The PDK used here is IHP SG13G2 with a modified .lib file: the timing, capacitance and power values were changed, while the .lef, .gds and wire RC files are unchanged. All results below are for the modified .lib, and differ from what the original PDK gives.

$ cat config.mk
export PLATFORM = ihp-sg13g2
export DESIGN_NAME = bank_read_arbiter
export DESIGN_NICKNAME = d
export VERILOG_FILES = /design/src/rtl/bank_read_arbiter.sv
export SDC_FILE = /design/constraint.sdc
export NUM_CORES = 1
export LEC_CHECK = 0
export BUFFER_PORTS_ARGS = -buffer_cell sg13g2_buf_2
export CAP_MARGIN = 20
export CORE_MARGIN = 22
export CORE_UTILIZATION = 42
export DETAILED_ROUTE_END_ITERATION = 10
export LIB_FILES = /design/modified/sg13g2_stdcell_typ_1p20V_25C.lib
export PLACE_DENSITY = 0.66
export SLEW_MARGIN = 0
export SYNTH_ARGS = -nofsm -noshare
export SYNTH_HDL_FRONTEND = slang
export SYNTH_SLANG_ARGS = --single-unit
$ cat constraint.sdc
create_clock -name clk -period 1.6 [get_ports clk]
set_clock_uncertainty 0.15 [all_clocks]
set_input_delay 0.32 -clock clk [delete_from_list [all_inputs] [get_ports clk]]
set_output_delay 0.32 -clock clk [all_outputs]
set_load 0.03 [all_outputs]
$ cat src/rtl/bank_read_arbiter.sv
// Shares the colour bank read port between the VGA renderer and the
// 7-segment scanner; VGA has priority, the display is starvation-protected.
module bank_read_arbiter #(
    parameter int AW       = 4,
    parameter int DW       = 3,
    parameter int RD_LAT   = 1,
    parameter int MAX_WAIT = 8
) (
    input  logic          clk,
    input  logic          rst,
    input  logic          vga_req,
    input  logic [AW-1:0] vga_addr,
    output logic          vga_gnt,
    output logic          vga_valid,
    output logic [DW-1:0] vga_data,
    input  logic          dsp_req,
    input  logic [AW-1:0] dsp_addr,
    output logic          dsp_gnt,
    output logic          dsp_valid,
    output logic [DW-1:0] dsp_data,
    output logic [AW-1:0] bank_addr,
    input  logic [DW-1:0] bank_data,
    output logic          busy
);

    typedef enum logic [1:0] {
        S_IDLE,
        S_WAIT,
        S_RET
    } state_t;

    localparam logic [1:0] LAT = 2'(RD_LAT);
    localparam logic [7:0] MW  = 8'(MAX_WAIT);

    state_t        r_state;
    state_t        w_next;
    logic [1:0]    r_cnt;
    logic [7:0]    r_dsp_wait;
    logic          r_own_dsp;
    logic          r_vga_gnt;
    logic          r_dsp_gnt;
    logic          r_vga_valid;
    logic          r_dsp_valid;
    logic [DW-1:0] r_vga_data;
    logic [DW-1:0] r_dsp_data;
    logic [AW-1:0] r_bank_addr;

    logic w_arb;
    logic w_starved;
    logic w_vga_win;
    logic w_dsp_win;
    logic w_done;

    // Arbitration happens in every cycle in which the port is not held.
    assign w_arb     = (r_state != S_WAIT);
    assign w_starved = dsp_req && (r_dsp_wait >= MW);
    assign w_vga_win = w_arb && vga_req && !w_starved;
    assign w_dsp_win = w_arb && dsp_req && !w_vga_win;
    assign w_done    = (r_state == S_WAIT) && (r_cnt == 2'd0);

    always_comb begin
        w_next = r_state;
        unique case (r_state)
            S_IDLE,
            S_RET:   w_next = (w_vga_win || w_dsp_win) ? S_WAIT : S_IDLE;
            S_WAIT:  w_next = w_done ? S_RET : S_WAIT;
            default: w_next = S_IDLE;
        endcase
    end

    always_ff @(posedge clk or negedge rst) begin
        if (!rst) begin
            r_state     <= S_IDLE;
            r_cnt       <= 2'd0;
            r_own_dsp   <= 1'b0;
            r_bank_addr <= '0;
            r_vga_gnt   <= 1'b0;
            r_dsp_gnt   <= 1'b0;
        end else begin
            r_state   <= w_next;
            r_vga_gnt <= w_vga_win;
            r_dsp_gnt <= w_dsp_win;
            if (w_vga_win || w_dsp_win) begin
                r_own_dsp   <= w_dsp_win;
                r_bank_addr <= w_dsp_win ? dsp_addr : vga_addr;
                r_cnt       <= LAT;
            end else if (r_state == S_WAIT && r_cnt != 2'd0) begin
                r_cnt <= r_cnt - 2'd1;
            end
        end
    end

    // Each data bus only moves on its own owner's return.
    always_ff @(posedge clk or negedge rst) begin
        if (!rst) begin
            r_vga_valid <= 1'b0;
            r_dsp_valid <= 1'b0;
            r_vga_data  <= '0;
            r_dsp_data  <= '0;
        end else begin
            r_vga_valid <= w_done && !r_own_dsp;
            r_dsp_valid <= w_done && r_own_dsp;
            if (w_done && !r_own_dsp)
                r_vga_data <= bank_data;
            if (w_done && r_own_dsp)
                r_dsp_data <= bank_data;
        end
    end

    always_ff @(posedge clk or negedge rst) begin
        if (!rst) begin
            r_dsp_wait <= 8'd0;
        end else if (w_arb) begin
            if (w_dsp_win || !dsp_req)
                r_dsp_wait <= 8'd0;
            else if (r_dsp_wait != 8'hFF)
                r_dsp_wait <= r_dsp_wait + 8'd1;
        end
    end

    assign vga_gnt   = r_vga_gnt;
    assign dsp_gnt   = r_dsp_gnt;
    assign vga_valid = r_vga_valid;
    assign dsp_valid = r_dsp_valid;
    assign vga_data  = r_vga_data;
    assign dsp_data  = r_dsp_data;
    assign bank_addr = r_bank_addr;
    assign busy      = (r_state == S_WAIT);

endmodule
$ cat ihp-sg13g2_excerpts/config.mk
# Excerpt of ihp-sg13g2/config.mk
# A value set with ?= is a default, which the design's own settings replace.
export DONT_USE_CELLS += \
sg13g2_lgcp_1 \
sg13g2_sighold \
sg13g2_slgcp_1 \
sg13g2_dfrbp_2
export MIN_ROUTING_LAYER    ?= Metal2
export MAX_ROUTING_LAYER    ?= Metal5
$ cat ihp-sg13g2_excerpts/tech.lef
# Excerpt of ihp-sg13g2/lef/sg13g2_tech.lef
LAYER Metal1
  TYPE ROUTING ;
  DIRECTION HORIZONTAL ;
  PITCH 0.42 ;
  WIDTH 0.16 ;
END Metal1
LAYER Metal2
  TYPE ROUTING ;
  DIRECTION VERTICAL ;
  PITCH 0.48 ;
  WIDTH 0.20 ;
END Metal2
LAYER Metal3
  TYPE ROUTING ;
  DIRECTION HORIZONTAL ;
  PITCH 0.42 ;
  WIDTH 0.20 ;
END Metal3
LAYER Metal4
  TYPE ROUTING ;
  DIRECTION VERTICAL ;
  PITCH 0.48 ;
  WIDTH 0.20 ;
END Metal4
LAYER Metal5
  TYPE ROUTING ;
  DIRECTION HORIZONTAL ;
  PITCH 0.42 ;
  WIDTH 0.20 ;
END Metal5
# Excerpt of ihp-sg13g2/lef/sg13g2_stdcell.lef
SITE CoreSite
  CLASS CORE ;
  SIZE 0.48 BY 3.78 ;
END CoreSite
$ cat ihp-sg13g2_excerpts/setRC.tcl
# Excerpt of ihp-sg13g2/setRC.tcl
# kohm/um and pF/um, for estimates until the routed wires are extracted.
set_layer_rc -layer Metal2 -resistance 2.53519E-03 -capacitance 1.69121E-04
set_layer_rc -layer Metal3 -resistance 1.54329E-03 -capacitance 1.82832E-04
set_layer_rc -layer Metal4 -resistance 6.31424E-04 -capacitance 1.66454E-04
set_layer_rc -layer Metal5 -resistance 6.84051E-04 -capacitance 8.57431E-05
set_wire_rc -signal -resistance 2.07259E-03 -capacitance 1.73072E-04
set_wire_rc -clock -resistance 2.48603E-03 -capacitance 1.44812E-04
$ cat ihp-sg13g2_excerpts/modified/cells.lib
/* modified .lib: these are not the original PDK's values */
/* An excerpt, not the whole library; the values are the modified ones that the flow read. Cells:
   for some kinds of gate, the type with the most total area after synthesis of run 1. It also
   covers part of the worst setup path after synthesis of run 1. Some of that path's arcs have their
   delay table, with only the index points near the path's slews and loads. Of an arc's conditions,
   only those that set its delay on the path are kept. The other tables are samples, cut to their
   first index points. Everything else is left out. */
/* /design/modified/sg13g2_stdcell_typ_1p20V_25C.lib (modified) */
library (sg13g2_stdcell_typ_1p20V_25C) {
  delay_model : table_lookup;
  capacitive_load_unit (1,pf);
  leakage_power_unit : "1pW";
  time_unit : "1ns";
  voltage_unit : "1V";
  nom_voltage : 1.2;
  power_lut_template (POWER_7x7ds1) {
    variable_1 : input_transition_time;
    variable_2 : total_output_net_capacitance;
  }
  lu_table_template (TIMING_DELAY_7x7ds1) {
    variable_1 : input_net_transition;
    variable_2 : total_output_net_capacitance;
  }
  power_lut_template (passive_POWER_7x1ds1) {
    variable_1 : input_transition_time;
  }
  cell (sg13g2_a221oi_1) {
    area : 14.5152;
    cell_leakage_power : 328.34;
    pin (Y) {
      direction : "output";
      function : "!((A1*A2)+(B1*B2)+C1)";
      timing () {
        related_pin : "B1";
        timing_sense : negative_unate;
        timing_type : combinational;
        when : "(A1 * !A2 * B2 * !C1)";
        cell_rise (TIMING_DELAY_7x7ds1) {
          index_1 ("0.0966, 0.174");
          index_2 ("0.001, 0.0234");
          values ( \
            "0.141642, 0.378102", \
            "0.16424, 0.408224" \
          );
        }
      }
    }
    pin (A1) {
      direction : "input";
      capacitance : 0.00317421;
    }
    pin (A2) {
      direction : "input";
      capacitance : 0.00321264;
    }
    pin (B1) {
      direction : "input";
      capacitance : 0.00312925;
    }
    pin (B2) {
      direction : "input";
      capacitance : 0.00323203;
    }
    pin (C1) {
      direction : "input";
      capacitance : 0.00305581;
    }
  }
  cell (sg13g2_and2_1) {
    area : 9.072;
    cell_leakage_power : 352.282;
    pin (X) {
      direction : "output";
      function : "(A*B)";
      timing () {
        related_pin : "B";
        timing_sense : positive_unate;
        timing_type : combinational;
        cell_rise (TIMING_DELAY_7x7ds1) {
          index_1 ("0.174, 0.3294");
          index_2 ("0.001, 0.0234");
          values ( \
            "0.183061, 0.288598", \
            "0.228363, 0.337661" \
          );
        }
      }
    }
    pin (A) {
      direction : "input";
      capacitance : 0.0031782;
    }
    pin (B) {
      direction : "input";
      capacitance : 0.00317015;
    }
  }
  cell (sg13g2_buf_8) {
    area : 23.5872;
    cell_leakage_power : 1246.84;
    pin (X) {
      direction : "output";
      function : "A";
      timing () {
        related_pin : "A";
        timing_sense : positive_unate;
        timing_type : combinational;
        cell_rise (TIMING_DELAY_7x7ds1) {
          index_1 ("0.0186, 0.0966");
          index_2 ("0.001, 0.1872, 0.312");
          values ( \
            "0.0692793, 0.159602, 0.213997", \
            "0.116161, 0.207942, 0.262152" \
          );
        }
      }
    }
    pin (A) {
      direction : "input";
      capacitance : 0.00907973;
    }
  }
  cell (sg13g2_dfrbpq_1) {
    area : 48.9888;
    cell_leakage_power : 1429.44;
    pin (Q) {
      direction : "output";
      function : "IQ";
      timing () {
        related_pin : "CLK";
        timing_sense : non_unate;
        timing_type : rising_edge;
        cell_rise (TIMING_DELAY_7x7ds1) {
          index_1 ("0.0186, 0.0966");
          index_2 ("0.001, 0.0234");
          values ( \
            "0.151623, 0.214909", \
            "0.188067, 0.251911" \
          );
        }
      }
    }
    pin (CLK) {
      direction : "input";
      capacitance : 0.00371137;
      internal_power () {
        rise_power (passive_POWER_7x1ds1) {
          index_1 ("0.0186, 0.0966, 0.174");
          values ( \
            "0.0180063, 0.0173766, 0.0174196" \
          );
        }
      }
    }
    pin (D) {
      direction : "input";
      capacitance : 0.00190229;
    }
    pin (RESET_B) {
      direction : "input";
      capacitance : 0.00681612;
    }
    ff (IQ,IQN) {
      clear : "RESET_B'";
      clocked_on : "CLK";
      next_state : "D";
    }
  }
  cell (sg13g2_inv_1) {
    area : 5.4432;
    cell_leakage_power : 169.479;
    pin (Y) {
      direction : "output";
      function : "!(A)";
      timing () {
        related_pin : "A";
        timing_sense : negative_unate;
        timing_type : combinational;
        cell_rise (TIMING_DELAY_7x7ds1) {
          index_1 ("0.0186, 0.0966");
          index_2 ("0.001, 0.0234, 0.039");
          values ( \
            "0.0345487, 0.142627, 0.21527", \
            "0.0669201, 0.213997, 0.289535" \
          );
        }
      }
      internal_power () {
        related_pin : "A";
        rise_power (POWER_7x7ds1) {
          index_1 ("0.0186, 0.0966, 0.174");
          index_2 ("0.001, 0.0234, 0.039");
          values ( \
            "0.00283935, 0.00365123, 0.00364007", \
            "0.00283851, 0.00319929, 0.00334264", \
            "0.00318162, 0.00309513, 0.00318173" \
          );
        }
      }
    }
    pin (A) {
      direction : "input";
      capacitance : 0.00318287;
    }
  }
  cell (sg13g2_mux2_1) {
    area : 18.144;
    cell_leakage_power : 679.896;
    pin (X) {
      direction : "output";
      function : "(!S*A0)+(S*A1)";
      timing () {
        related_pin : "A0";
        timing_sense : positive_unate;
        timing_type : combinational;
        cell_rise (TIMING_DELAY_7x7ds1) {
          index_1 ("0.0186, 0.0966");
          index_2 ("0.001, 0.0234, 0.039");
          values ( \
            "0.103424, 0.195873, 0.253983", \
            "0.149915, 0.242799, 0.301036" \
          );
        }
      }
      internal_power () {
        related_pin : "S";
        rise_power (POWER_7x7ds1) {
          index_1 ("0.0186, 0.0966");
          index_2 ("0.001, 0.0234");
          values ( \
            "0.0136152, 0.0141861", \
            "0.0134781, 0.0140201" \
          );
        }
      }
    }
    pin (A0) {
      direction : "input";
      capacitance : 0.00319763;
    }
    pin (A1) {
      direction : "input";
      capacitance : 0.0033173;
    }
    pin (S) {
      direction : "input";
      capacitance : 0.00580786;
    }
  }
  cell (sg13g2_nand2_1) {
    area : 7.2576;
    cell_leakage_power : 168.178;
    pin (Y) {
      direction : "output";
      function : "!(A*B)";
      timing () {
        related_pin : "A";
        timing_sense : negative_unate;
        timing_type : combinational;
        cell_rise (TIMING_DELAY_7x7ds1) {
          index_1 ("0.0186, 0.0966");
          index_2 ("0.001, 0.0234");
          values ( \
            "0.022718, 0.0868603", \
            "0.0437056, 0.129513" \
          );
        }
      }
    }
    pin (A) {
      direction : "input";
      capacitance : 0.0031168;
    }
    pin (B) {
      direction : "input";
      capacitance : 0.00321637;
    }
  }
  cell (sg13g2_nor2_1) {
    area : 7.2576;
    cell_leakage_power : 131.019;
    pin (Y) {
      direction : "output";
      function : "!(A+B)";
    }
    pin (A) {
      direction : "input";
      capacitance : 0.00319271;
    }
    pin (B) {
      direction : "input";
      capacitance : 0.00306501;
    }
  }
  cell (sg13g2_nor2b_1) {
    area : 9.072;
    pin (Y) {
      direction : "output";
      function : "!(A+!B_N)";
      timing () {
        related_pin : "B_N";
        timing_sense : positive_unate;
        timing_type : combinational;
        cell_rise (TIMING_DELAY_7x7ds1) {
          index_1 ("0.0186, 0.0966");
          index_2 ("0.001, 0.0234, 0.039");
          values ( \
            "0.0999279, 0.282447, 0.407262", \
            "0.146546, 0.329409, 0.454608" \
          );
        }
      }
    }
    pin (A) {
      direction : "input";
      capacitance : 0.00306965;
    }
    pin (B_N) {
      direction : "input";
      capacitance : 0.00237923;
    }
  }
  cell (sg13g2_nor3_2) {
    area : 16.3296;
    pin (Y) {
      direction : "output";
      function : "!(A+B+C)";
      timing () {
        related_pin : "C";
        timing_sense : negative_unate;
        timing_type : combinational;
        cell_fall (TIMING_DELAY_7x7ds1) {
          index_1 ("0.0966, 0.174, 0.3294");
          index_2 ("0.001, 0.0468");
          values ( \
            "0.0603128, 0.168831", \
            "0.0756029, 0.217114", \
            "0.0941295, 0.289322" \
          );
        }
      }
    }
    pin (A) {
      direction : "input";
      capacitance : 0.00604767;
    }
    pin (B) {
      direction : "input";
      capacitance : 0.00603939;
    }
    pin (C) {
      direction : "input";
      capacitance : 0.00585044;
    }
  }
  cell (sg13g2_o21ai_1) {
    area : 9.072;
    cell_leakage_power : 244.415;
    pin (Y) {
      direction : "output";
      function : "!((A1+A2)*B1)";
      timing () {
        related_pin : "A1";
        timing_sense : negative_unate;
        timing_type : combinational;
        cell_rise (TIMING_DELAY_7x7ds1) {
          index_1 ("0.0186, 0.0966");
          index_2 ("0.001, 0.0234, 0.039");
          values ( \
            "0.0755309, 0.252699, 0.374012", \
            "0.107744, 0.289316, 0.410949" \
          );
        }
      }
    }
    pin (A1) {
      direction : "input";
      capacitance : 0.00374242;
    }
    pin (A2) {
      direction : "input";
      capacitance : 0.00370807;
    }
    pin (B1) {
      direction : "input";
      capacitance : 0.00356269;
    }
  }
  cell (sg13g2_or4_2) {
    area : 16.3296;
    cell_leakage_power : 462.631;
    pin (X) {
      direction : "output";
      function : "(A+B+C+D)";
      timing () {
        related_pin : "A";
        timing_sense : positive_unate;
        timing_type : combinational;
        cell_rise (TIMING_DELAY_7x7ds1) {
          index_1 ("0.0186, 0.0966");
          index_2 ("0.001, 0.0468");
          values ( \
            "0.0808235, 0.15947", \
            "0.128023, 0.20693" \
          );
        }
      }
    }
    pin (A) {
      direction : "input";
      capacitance : 0.00225977;
    }
    pin (B) {
      direction : "input";
      capacitance : 0.00219571;
    }
    pin (C) {
      direction : "input";
      capacitance : 0.00216788;
    }
    pin (D) {
      direction : "input";
      capacitance : 0.00209269;
    }
  }
  cell (sg13g2_xnor2_1) {
    area : 14.5152;
    cell_leakage_power : 453.807;
    pin (Y) {
      direction : "output";
      function : "!(A^B)";
      timing () {
        related_pin : "A";
        timing_sense : non_unate;
        timing_type : combinational;
        cell_rise (TIMING_DELAY_7x7ds1) {
          index_1 ("0.0186, 0.0966, 0.174");
          index_2 ("0.001, 0.0234");
          values ( \
            "0.0799623, 0.27403", \
            "0.120449, 0.321317", \
            "0.145599, 0.362159" \
          );
        }
      }
    }
    pin (A) {
      direction : "input";
      capacitance : 0.00680237;
    }
    pin (B) {
      direction : "input";
      capacitance : 0.00615686;
    }
  }
}
The following results are with the modified .lib, not the original.
The excerpt's cells in the synthesized netlist of run 1
- cells by type (cell type ; count ; total area (um^2)):
    dfrbpq_1 ; 27 ; 1322.7
    mux2_1 ; 6 ; 108.9
    inv_1 ; 14 ; 76.2
    nor2_1 ; 10 ; 72.6
    nand2_1 ; 9 ; 65.3
    a221oi_1 ; 4 ; 58.1
    o21ai_1 ; 4 ; 36.3
    nor3_2 ; 2 ; 32.7
    xnor2_1 ; 2 ; 29.0
    and2_1 ; 3 ; 27.2
    buf_8 ; 1 ; 23.6
    nor2b_1 ; 2 ; 18.1
    or4_2 ; 1 ; 16.3
    other types (10) ; 22 ; 248.5
    all cells ; 107 ; 2135.5

Cell delays on the worst setup path before layout of run 1
No wires, ideal clock.
- kind: input port to flip-flop
- arrival at the input port: 0.3200 ns
- arc by arc (cell type ; pins ; edge in and out ; slew at the input (ns) ; load capacitance (pF) ; cell delay (ns)):
    nor2b_1 ; B_N -> Y ; rise -> rise ; 0.0000 ; 0.0133 ; 0.1892
    and2_1 ; B -> X ; rise -> rise ; 0.1776 ; 0.0161 ; 0.2551
    nor3_2 ; C -> Y ; rise -> fall ; 0.1211 ; 0.0172 ; 0.1073
    a221oi_1 ; B1 -> Y ; fall -> rise ; 0.0981 ; 0.0019 ; 0.1515
- data arrival time: 1.0230 ns
- data required time: 1.3087 ns
- slack: 0.2857 ns

The following results are with the modified .lib, not the original.
==> impl_metrics.csv, run 1 <==
group,metric,value,unit
run_status,status,"complete, no violations",
floorplanning,start_util,0.4418,
detailed_routing,wl_metal4,46,um
yosys,syn-instance-count,107,
yosys,yosysWarnings,1,
critical_path,critPathLaunchType,"register",
power,peakVddDrop,9.678,mV
clock_tree,tritoncts,"done",
clock_tree,htreeDepth,2,
placed_design,dpl.hpwl,3004,um
power,combPwrFrac,0.249,
min_path,min-delay-path-class,"input port to register",
floorplanning,die_h,115.3,um
floorplanning,die_x,115.3,um
clock_tree,clk_latency,0.25,ns
detailed_routing,first_iter_violations,54,
detailed_routing,ant_nets,0,
sta,slew_headroom,0.8753,
critical_path,worst_path_max_delay_cell,"nor4_2",
floorplanning,dieArea,13300,um2
power,leakagePower,0.3092,uW
detailed_routing,viasPerCell,5.844,
yosys,postSynthNetCount,122,
yosys,ys_seq_area_frac,0.6194,
grt,grt_pass1_vias,965,
sta,worstMarginPinSlew,0.3126,ns
grt,grtUsageTotal,0.04089,
critical_path,r2r_start,"r_dsp_wait[4]",
critical_path,path_class,"register to register",
layout,final_cells,147,
layout,n_antenna_cell,0,
critical_path,crit_fanout,6,
power,p_int,2657,uW
power,powerDensity,1322,nW/um2
power,seqPwrFrac,0.625,
sta,slew_viol_final,0,
layout,synthToLayoutAreaGrowth,17.67,%
detailed_routing,routed_wl,3666,um
grt,gr-total-overflow,0,
min_path,hold_depth,3,
critical_path,r2r_cells,4,
placed_design,placed_cells,141,
power,power_switching,663.6,uW
placed_design,dp_slack,0.02739,ns
min_path,min_from,"dsp_addr[2]",
sta,rsz0062_at_grt,"no",
sta,tns,0,ns
grt,antenna_found_initial,0,
grt,grt_pass1_wl,6069,um
detailed_routing,drt_drc_violations_left,0,
clock_tree,clkSlewWorstSetupHoldPaths,0.07,ns
yosys,syn-mean-instance-area,19.96,um2
yosys,syn_area,2136,um2
placed_design,place_congestion,0.5342,
clock_tree,clock-root-buffer,"buf_4",
critical_path,worstPathArrival,1.42,ns
clock_tree,clock-sinks,27,
power,p_clk_frac,0.126,
floorplanning,rows,18,
floorplanning,nWellTaps,0,
floorplanning,ios,30,
placed_design,portBuffers,29,
yosys,synth_seq_cells,27,
grt,grt_max_degree,9,
sta,fanout_violations,0,
layout,drive_above_1_share,0.3061,
sta,layout_setup_ws,0.1349,ns
clock_tree,clockBufferDepth,2,
clock_tree,cts_buffers,5,
critical_path,worstPathRequired,1.56,ns
critical_path,critPathCaptureType,"register",
sta,period_minus_slack,1.465,ns
sta,hold_viol_final,0,
critical_path,slowest_delay,0.34,ns
detailed_routing,wl_per_cell,24.94,um
detailed_routing,vias,859,
floorplanning,core_area,4834,um2
sta,setup_viol,0,
critical_path,crit_chain,"nor4_2 -> and2_2 -> nor3_2 -> a221oi_1",
sta,fmax,682.6,MHz
power,sw_frac_of_total,0.1998,
job,max-cap-violations,0,
critical_path,startpoint,"r_dsp_wait[4]",
detailed_routing,drtPass1Iterations,4,
detailed_routing,wl_metal2,2047,um
sta,finalCritPeriodShare,0.9157,
detailed_routing,wl_metal3,1572,um
yosys,synth.distinct_cells,23,
layout,nets,163,
yosys,synth-main-ff-cell,"dfrbpq_1",
[cells by family after synthesis]
group,synth area share
muxes,0.05098
DFF,0.6194
AOI/OAI and AO/OA,0.07815
buffers and inverters,0.04673
xor gates and xnor gates,0.02719
and+or+nand+nor,0.1776
[flip-flops by register name, indices dropped and copies added (netlist names)]
signal,flops
vga_gnt,1
dsp_data,3
r_dsp_wait,8
vga_valid,1
vga_data,3
r_own_dsp,1
r_state,2
dsp_valid,1
bank_addr,4
dsp_gnt,1
r_cnt,2
[synth_stat cells (2+ instances only)]
| cell | n | area, um2 |
|---|---|---|
| nor3_1 | 4 | 36.29 |
| a21o_1 | 2 | 25.40 |
| nor2b_1 | 2 | 18.14 |
| o21ai_1 | 4 | 36.29 |
| inv_1 | 14 | 76.20 |
| nor3_2 | 2 | 32.66 |
| xor2_1 | 2 | 29.03 |
| dfrbpq_1 | 27 | 1323 |
| nor2_1 | 10 | 72.58 |
| xnor2_1 | 2 | 29.03 |
| a221oi_1 | 4 | 58.06 |
| nand2_1 | 9 | 65.32 |
| nand3_1 | 2 | 18.14 |
| and2_1 | 3 | 27.22 |
| nand4_1 | 4 | 43.55 |
| a21oi_1 | 4 | 36.29 |
| mux2_1 | 6 | 108.9 |
[worst max-delay path, delay by kind of cell (launching register included)]
family / cells / cell delay, ns
AOI/OAI and AO/OA: 1 / 0.18
DFF: 1 / 0.21
and+or+nand+nor: 3 / 0.77
[cells in the final DEF, fill, tap and decap left out]
cell type,count
xor2_1,2
nor2b_1,2
nor2b_2,1
buf_1,3
a221oi_1,4
nor3_1,4
dfrbpq_1,27
or4_2,1
mux2_1,6
inv_1,14
buf_2,32
nor2_1,10
o21ai_1,4
and2_1,2
nand4_1,4
buf_4,6
a21oi_1,4
a21o_1,2
a22oi_1,1
nand2_1,9
nand3_1,2
xnor2_1,2
and2_2,1
nor4_2,1
nor3_2,2
nand2b_2,1
[repair_timing]
action,in CTS,in global routing
hold buffers,0,0
setup buffers,0,0
endpoints found under the setup margin,0,2
gates resized for setup,0,1
[per-stage QoR]
stage / hold WS [ns] / cell area [um2] / util / total power (uW)
global placement: 0.1446 / 2424 / 0.5015 / 2925
finish: 0.1463 / 2513 / 0.5199 / 3321
global route: 0.1473 / 2513 / 0.5199 / 3433
floorplan: 0.1287 / 2136 / - / 2637
detailed placement: 0.1621 / 2424 / 0.5015 / 2952
CTS: 0.1307 / 2511 / 0.5195 / 3348
[power groups by stage]
| stage | combinational, uW | clock, uW | sequential (uW) |
|---|---|---|---|
| detailed placement | 846 | 0 | 2110 |
| finish | 828 | 418 | 2080 |
| global placement | 828 | 0 | 2100 |
| CTS | 845 | 423 | 2080 |
| global route | 893 | 445 | 2100 |
| floorplan | 401 | 0 | 2240 |
[final timing paths]
kind / endpoint / slack (ns)
max: bank_addr[3] / 0.13
min: bank_addr[2] / 0.15
max reg2reg: bank_addr[3] / 0.13
min reg2reg: r_state[0] / 0.17
max in group asynchronous: dsp_data[2] / 0.71
min in group asynchronous: dsp_data[0] / 0.18
[layer usage]
layer   track usage  part of all wire
Metal5            0                 0
Metal4            0             0.013
Metal3      0.06478              0.43
Metal2       0.1036              0.56
[area by class of cell]
class,instances,area (um2)
multi-input cells,65,714.9
repair buffers,35,312.1
flip-flops and latches,27,1323
fillers,283,2321
inverters,14,76.20
clock buffers,6,87.09
Note: power is estimated with default switching activity, not from simulation.
==> run 2: changes to the inputs <==
--- a/config.mk
+++ b/config.mk
@@ -9,10 +9,10 @@
 export CAP_MARGIN = 20
 export CORE_MARGIN = 22
 export CORE_UTILIZATION = 42
+export CTS_BUF_LIST = sg13g2_buf_8
 export DETAILED_ROUTE_END_ITERATION = 10
 export LIB_FILES = /design/modified/sg13g2_stdcell_typ_1p20V_25C.lib
 export PLACE_DENSITY = 0.66
-export SLEW_MARGIN = 0
 export SYNTH_ARGS = -nofsm -noshare
 export SYNTH_HDL_FRONTEND = slang
 export SYNTH_SLANG_ARGS = --single-unit
The following results are with the modified .lib, not the original.
==> run 2 against run 1 <==
Total power rose by 6.2%. Non-clock buffer count unchanged. Count of clock-buffer cells in the layout is 1 lower. Combinational power hardly changed. Die area did not move. Utilization increased by 0.75 points. Via count up 0.58%. Largest cell class unchanged. Largest power group unchanged. Highest routed layer unchanged.
==> impl_metrics.csv, run 2 (synthesized netlist as in run 1, its figures left out) <==
group,metric,value,unit
sta,period_minus_slack,1.453,ns
detailed_routing,wl_per_cell,24.93,um
layout,top_register,"r_dsp_wait",
sta,slew_viol_final,0,
floorplanning,ios,30,
detailed_routing,routed_wl,3665,um
detailed_routing,dr.max_layer_used,"Metal4",
floorplanning,nWellTaps,0,
power,sw_frac_of_total,0.1935,
sta,layout_setup_ws,0.1470,ns
clock_tree,tritoncts,"done",
placed_design,dpl.hpwl,3004,um
detailed_routing,vias,864,
critical_path,worstPathArrival,1.34,ns
grt,gr-total-overflow,0,
critical_path,worst_path_max_delay_cell,"nor4_2",
floorplanning,die_x,115.3,um
layout,nets,163,
detailed_routing,drt_drc_violations_left,0,
sta,rsz0062_at_grt,"no",
power,combPwrFrac,0.235,
clock_tree,clock-sinks,27,
critical_path,critPathLaunchType,"register",
job,max-cap-violations,0,
placed_design,place_congestion,0.5342,
clock_tree,clk_latency,0.19,ns
grt,antenna_found_initial,0,
clock_tree,clock-root-buffer,"buf_8",
detailed_routing,wl_metal3,1568,um
run_status,status,"complete, no violations",
grt,grt_pass1_wl,6120,um
floorplanning,core_area,4834,um2
clock_tree,cts_buffers,5,
sta,slew_headroom,0.8743,
sta,finalCritPeriodShare,0.9081,
layout,n_antenna_cell,0,
power,p_clk_frac,0.173,
power,powerDensity,1384,nW/um2
sta,fanout_violations,0,
power,seqPwrFrac,0.592,
sta,fmax,688.3,MHz
layout,utilization,0.5274,
power,power_switching,682.5,uW
detailed_routing,first_iter_violations,51,
critical_path,critPathTopFamily,"simple AND/OR/NAND/NOR gates",
clock_tree,clockBufferDepth,2,
sta,hold_slack,0.1649,ns
layout,synthToLayoutAreaGrowth,19.37,%
critical_path,path_buf_inv,0,
placed_design,portBuffers,29,
power,leakagePower,0.3067,uW
critical_path,worstPathRequired,1.49,ns
critical_path,crit_fanout,6,
critical_path,critPathCaptureType,"register",
clock_tree,clkSlewWorstSetupHoldPaths,0.04,ns
layout,layout.filler_cells,282,
critical_path,path_class,"register to register",
floorplanning,rows,18,
critical_path,slowest_delay,0.34,ns
sta,worstMarginPinSlew,0.3153,ns
power,peakVddDrop,12.28,mV
clock_tree,htreeDepth,2,
floorplanning,die_h,115.3,um
layout,drive_above_1_share,0.2993,
detailed_routing,ant_nets,0,
layout,ff_latch_area,1323,um2
floorplanning,start_util,0.4418,
floorplanning,dieArea,13300,um2
detailed_routing,wl_metal4,57,um
layout,largest_reg_flops,8,
min_path,min-delay-path-class,"register to register",
sta,tns,0,ns
placed_design,dp_slack,0.02739,ns
grt,grt_max_degree,9,
critical_path,crit_chain,"nor4_2 -> and2_2 -> nor3_2 -> a221oi_1",
power,p_int,2844,uW
detailed_routing,wl_metal2,2038,um
sta,hold_viol_final,0,
detailed_routing,viasPerCell,5.878,
detailed_routing,drtPass1Iterations,4,
grt,grtUsageTotal,0.04150,
grt,grt_pass1_vias,974,
layout,final_common_cell,"buf_2",
sta,setup_viol,0,
layout,final_cell_mix,"32 x buf_2, 27 x dfrbpq_1, 15 x inv_1, 10 x nor2_1, 9 x nand2_1",
layout,multi_input_area,714.9,um2
==> run 2: cell type report <==
| type | instances | area share |
|---|---|---|
| Clock inverter | 1 | 0.002135 |
| Multi-Input combinational cell | 65 | 0.2804 |
| Clock buffer | 5 | 0.04626 |
| Inverter | 14 | 0.02989 |
| Timing Repair Buffer | 35 | 0.1224 |
| Sequential cell | 27 | 0.5189 |
==> run 2: what timing repair did <==
action	CTS	global route
setup buffers	0	0
setup endpoints to repair	0	1
hold buffers	0	0
gates resized for setup	0	1
==> run 2: worst register-to-register path, stage by stage, from the launching register on <==
cell	delay (ns)
dfrbpq_1	0.20
nor4_2	0.34
and2_2	0.32
nor3_2	0.12
a221oi_1	0.18
==> run 2: final timing paths <==
kind	startpoint	endpoint	slack [ns]	cells after the start
max in group asynchronous	rst	dsp_data[2]	0.64	2
hold / removal	r_state[0]	r_state[0]	0.16	1
setup / recovery	r_dsp_wait[4]	bank_addr[3]	0.15	4
min in group asynchronous	rst	dsp_data[0]	0.26	1
setup reg to reg	r_dsp_wait[4]	bank_addr[3]	0.15	4
hold reg to reg	r_state[0]	r_state[0]	0.16	1
==> run 2: metrics by stage <==
stage / instances / instance area, um2 / power (uW)
3_3_place_gp: 141 / 2424 / 2925
2_1_floorplan: 107 / 2136 / 2637
6_report: 147 / 2549 / 3527
3_5_place_dp: 141 / 2424 / 2952
5_1_grt: 147 / 2549 / 3639
4_1_cts: 147 / 2547 / 3554
==> run 2: routing by layer <==
metal,vias to the layer above,global-route usage
Metal4,0,0
Metal1,465,-
Metal3,13,0.06399
Metal5,-,0
Metal2,386,0.1075
==> run 2: power by group through the flow <==
stage	logic (uW)	clock network, uW	registers, uW
after floorplan	401	0	2240
after global placement	828	0	2100
after detailed placement	846	0	2110
after CTS	845	618	2090
after global routing	893	639	2110
final	830	610	2090
==> run 3: changes to the inputs <==
--- a/config.mk
+++ b/config.mk
@@ -7,11 +7,11 @@
 export LEC_CHECK = 0
 export BUFFER_PORTS_ARGS = -buffer_cell sg13g2_buf_2
 export CAP_MARGIN = 20
-export CORE_MARGIN = 22
 export CORE_UTILIZATION = 42
 export CTS_BUF_LIST = sg13g2_buf_8
 export DETAILED_ROUTE_END_ITERATION = 10
 export LIB_FILES = /design/modified/sg13g2_stdcell_typ_1p20V_25C.lib
+export MAX_ROUTING_LAYER = Metal4
 export PLACE_DENSITY = 0.66
 export SYNTH_ARGS = -nofsm -noshare
 export SYNTH_HDL_FRONTEND = slang
The following results are with the modified .lib, not the original.
==> run 3 against run 2 <==
Utilization rose by 0.26 points. Highest routed layer unchanged. Critical endpoint is now busy. Routed wire length shrank 2.7%. Worst setup slack worse by 0.036 ns. Hold slack got worse by 0.0046 ns. Sequential share of layout area is 0.26 points lower.
==> impl_metrics.csv, run 3 (synthesized netlist as in run 1, its figures left out) <==
group,metric,value,unit
run_status,status,"complete, no violations",
floorplanning,core_area,4834,um2
floorplanning,start_util,0.4418,
critical_path,worst_path_max_delay_cell,"buf_2",
critical_path,critPathCaptureType,"primary output",
sta,finalCritPeriodShare,0.9303,
detailed_routing,viasPerCell,5.758,
sta,tns,0,ns
layout,top_register,"r_dsp_wait",
placed_design,place_congestion,0.6326,
critical_path,critPathLaunchType,"register",
detailed_routing,wl_metal3,1430,um
floorplanning,nWellTaps,0,
detailed_routing,routed_wl,3566,um
floorplanning,die_x,106.3,um
critical_path,r2r_start,"r_dsp_wait[4]",
grt,antenna_found_initial,0,
detailed_routing,first_iter_violations,37,
placed_design,portBuffers,29,
sta,setup_viol,0,
placed_design,dpl_cell_area,2424,um2
detailed_routing,wl_per_cell,23.93,um
clock_tree,cts_buffers,5,
clock_tree,clock-root-buffer,"buf_8",
grt,grt_pass1_wl,5832,um
power,powerDensity,1374,nW/um2
clock_tree,htreeDepth,2,
critical_path,startpoint,"r_state[1]",
sta,hold_viol_final,0,
detailed_routing,wl_metal4,65,um
grt,gr-total-overflow,0,
layout,drive_above_1_share,0.2886,
floorplanning,ios,30,
critical_path,crit_top_cell,"buf_2",
clock_tree,clockBufferDepth,2,
detailed_routing,vias,858,
critical_path,crit_fanout,6,
detailed_routing,drtPass1Iterations,4,
layout,utilization,0.5300,
clock_tree,cts_setup_buffers,0,
layout,largest_reg_flops,8,
sta,worstMarginPinSlew,0.2821,ns
critical_path,worstPathArrival,1.02,ns
sta,rsz0062_at_grt,"no",
layout,final_common_cell,"buf_2",
sta,fmax,671.8,MHz
critical_path,slowest_delay,0.19,ns
layout,final_cells,149,
grt,grt_pass1_vias,927,
sta,period_minus_slack,1.489,ns
layout,fin_area,2562,um2
clock_tree,clk_latency,0.19,ns
layout,n_antenna_cell,0,
power,peakVddDrop,7.656,mV
floorplanning,rows,18,
layout,final_cell_mix,"32 x buf_2, 27 x dfrbpq_1, 15 x inv_1, 10 x nor2_1, 9 x nand2_1",
clock_tree,tritoncts,"done",
floorplanning,die_h,106.3,um
placed_design,dpl.hpwl,2809,um
critical_path,worstPathRequired,1.13,ns
clock_tree,postCtsHoldBufs,0,
detailed_routing,ant_nets,0,
layout,nets,165,
placed_design,placed_cells,141,
detailed_routing,drt_drc_violations_left,0,
clock_tree,cts_resized,0,
floorplanning,dieArea,11300,um2
clock_tree,clock-sinks,27,
sta,fanout_violations,0,
layout,synthToLayoutAreaGrowth,19.97,%
clock_tree,clkSlewWorstSetupHoldPaths,0.04,ns
detailed_routing,dr.max_layer_used,"Metal4",
critical_path,crit_chain,"nand2b_2 -> inv_1 -> buf_2 -> buf_2",
detailed_routing,wl_metal2,2069,um
min_path,min-delay-path-class,"register to register",
job,max-cap-violations,0,
power,leakagePower,0.3017,uW
grt,grt_max_degree,9,
min_path,min_from,"r_dsp_wait[7]",
sta,slew_viol_final,0,
critical_path,path_class,"register to primary output",
grt,grtUsageTotal,0.06689,
sta,slew_headroom,0.8875,
-- run 3: cell count changes in the layout (fill, tap and decap cells not counted) --
cell / delta
buf_1: +2
and2_1: +1
and2_2: -1
-- run 3: worst paths after layout --
| kind | end | slack (ns) | depth (start not counted) |
|---|---|---|---|
| worst min register to register | r_dsp_wait[7] | 0.16 | 1 |
| min in group asynchronous | r_own_dsp | 0.27 | 1 |
| worst max-delay path | busy | 0.11 | 4 |
| worst min-delay path | r_dsp_wait[7] | 0.16 | 1 |
| worst max register to register | bank_addr[1] | 0.15 | 5 |
| max in group asynchronous | vga_gnt | 0.67 | 2 |
-- run 3: cell type report --
type | count | area [um2]
clock buffer | 5 | 117.9
clock inverter | 1 | 5.443
fill | 285 | 2272
inverter | 14 | 76.20
multi-input combinational | 65 | 713.1
sequential | 27 | 1323
timing repair buffer | 37 | 326.6
-- run 3: per-stage QoR --
| stage | total power [uW] | setup WS, ns | hold WS (ns) |
|---|---|---|---|
| 2_1_floorplan | 2637 | 0.2857 | 0.1287 |
| 3_3_place_gp | 2921 | 0.1053 | 0.1418 |
| 3_5_place_dp | 2941 | 0.05626 | 0.1490 |
| 4_1_cts | 3548 | 0.08514 | 0.1632 |
| 5_1_grt | 3641 | 0.004428 | 0.1713 |
| 6_report | 3520 | 0.1115 | 0.1603 |
-- run 3: layer usage --
layer / global-route usage / up-vias
Metal5: - / -
Metal4: 0 / 0
Metal3: 0.07385 / 12
Metal2: 0.1246 / 378
Metal1: - / 468
-- run 3: worst max-delay path: cells and delay by family (launching register included) --
kind                   cells  cell delay (ns)
and+or+nand+nor            1             0.12
DFF                        1             0.17
buffers and inverters      3             0.54
-- run 3: report_power, final --
| part | internal (uW) | switching, uW | total, uW |
|---|---|---|---|
| clock network | 433 | 180 | 613 |
| registers | 2000 | 81.0 | 2080 |
| logic | 409 | 415 | 825 |
| total | 2840 | 676 | 3520 |
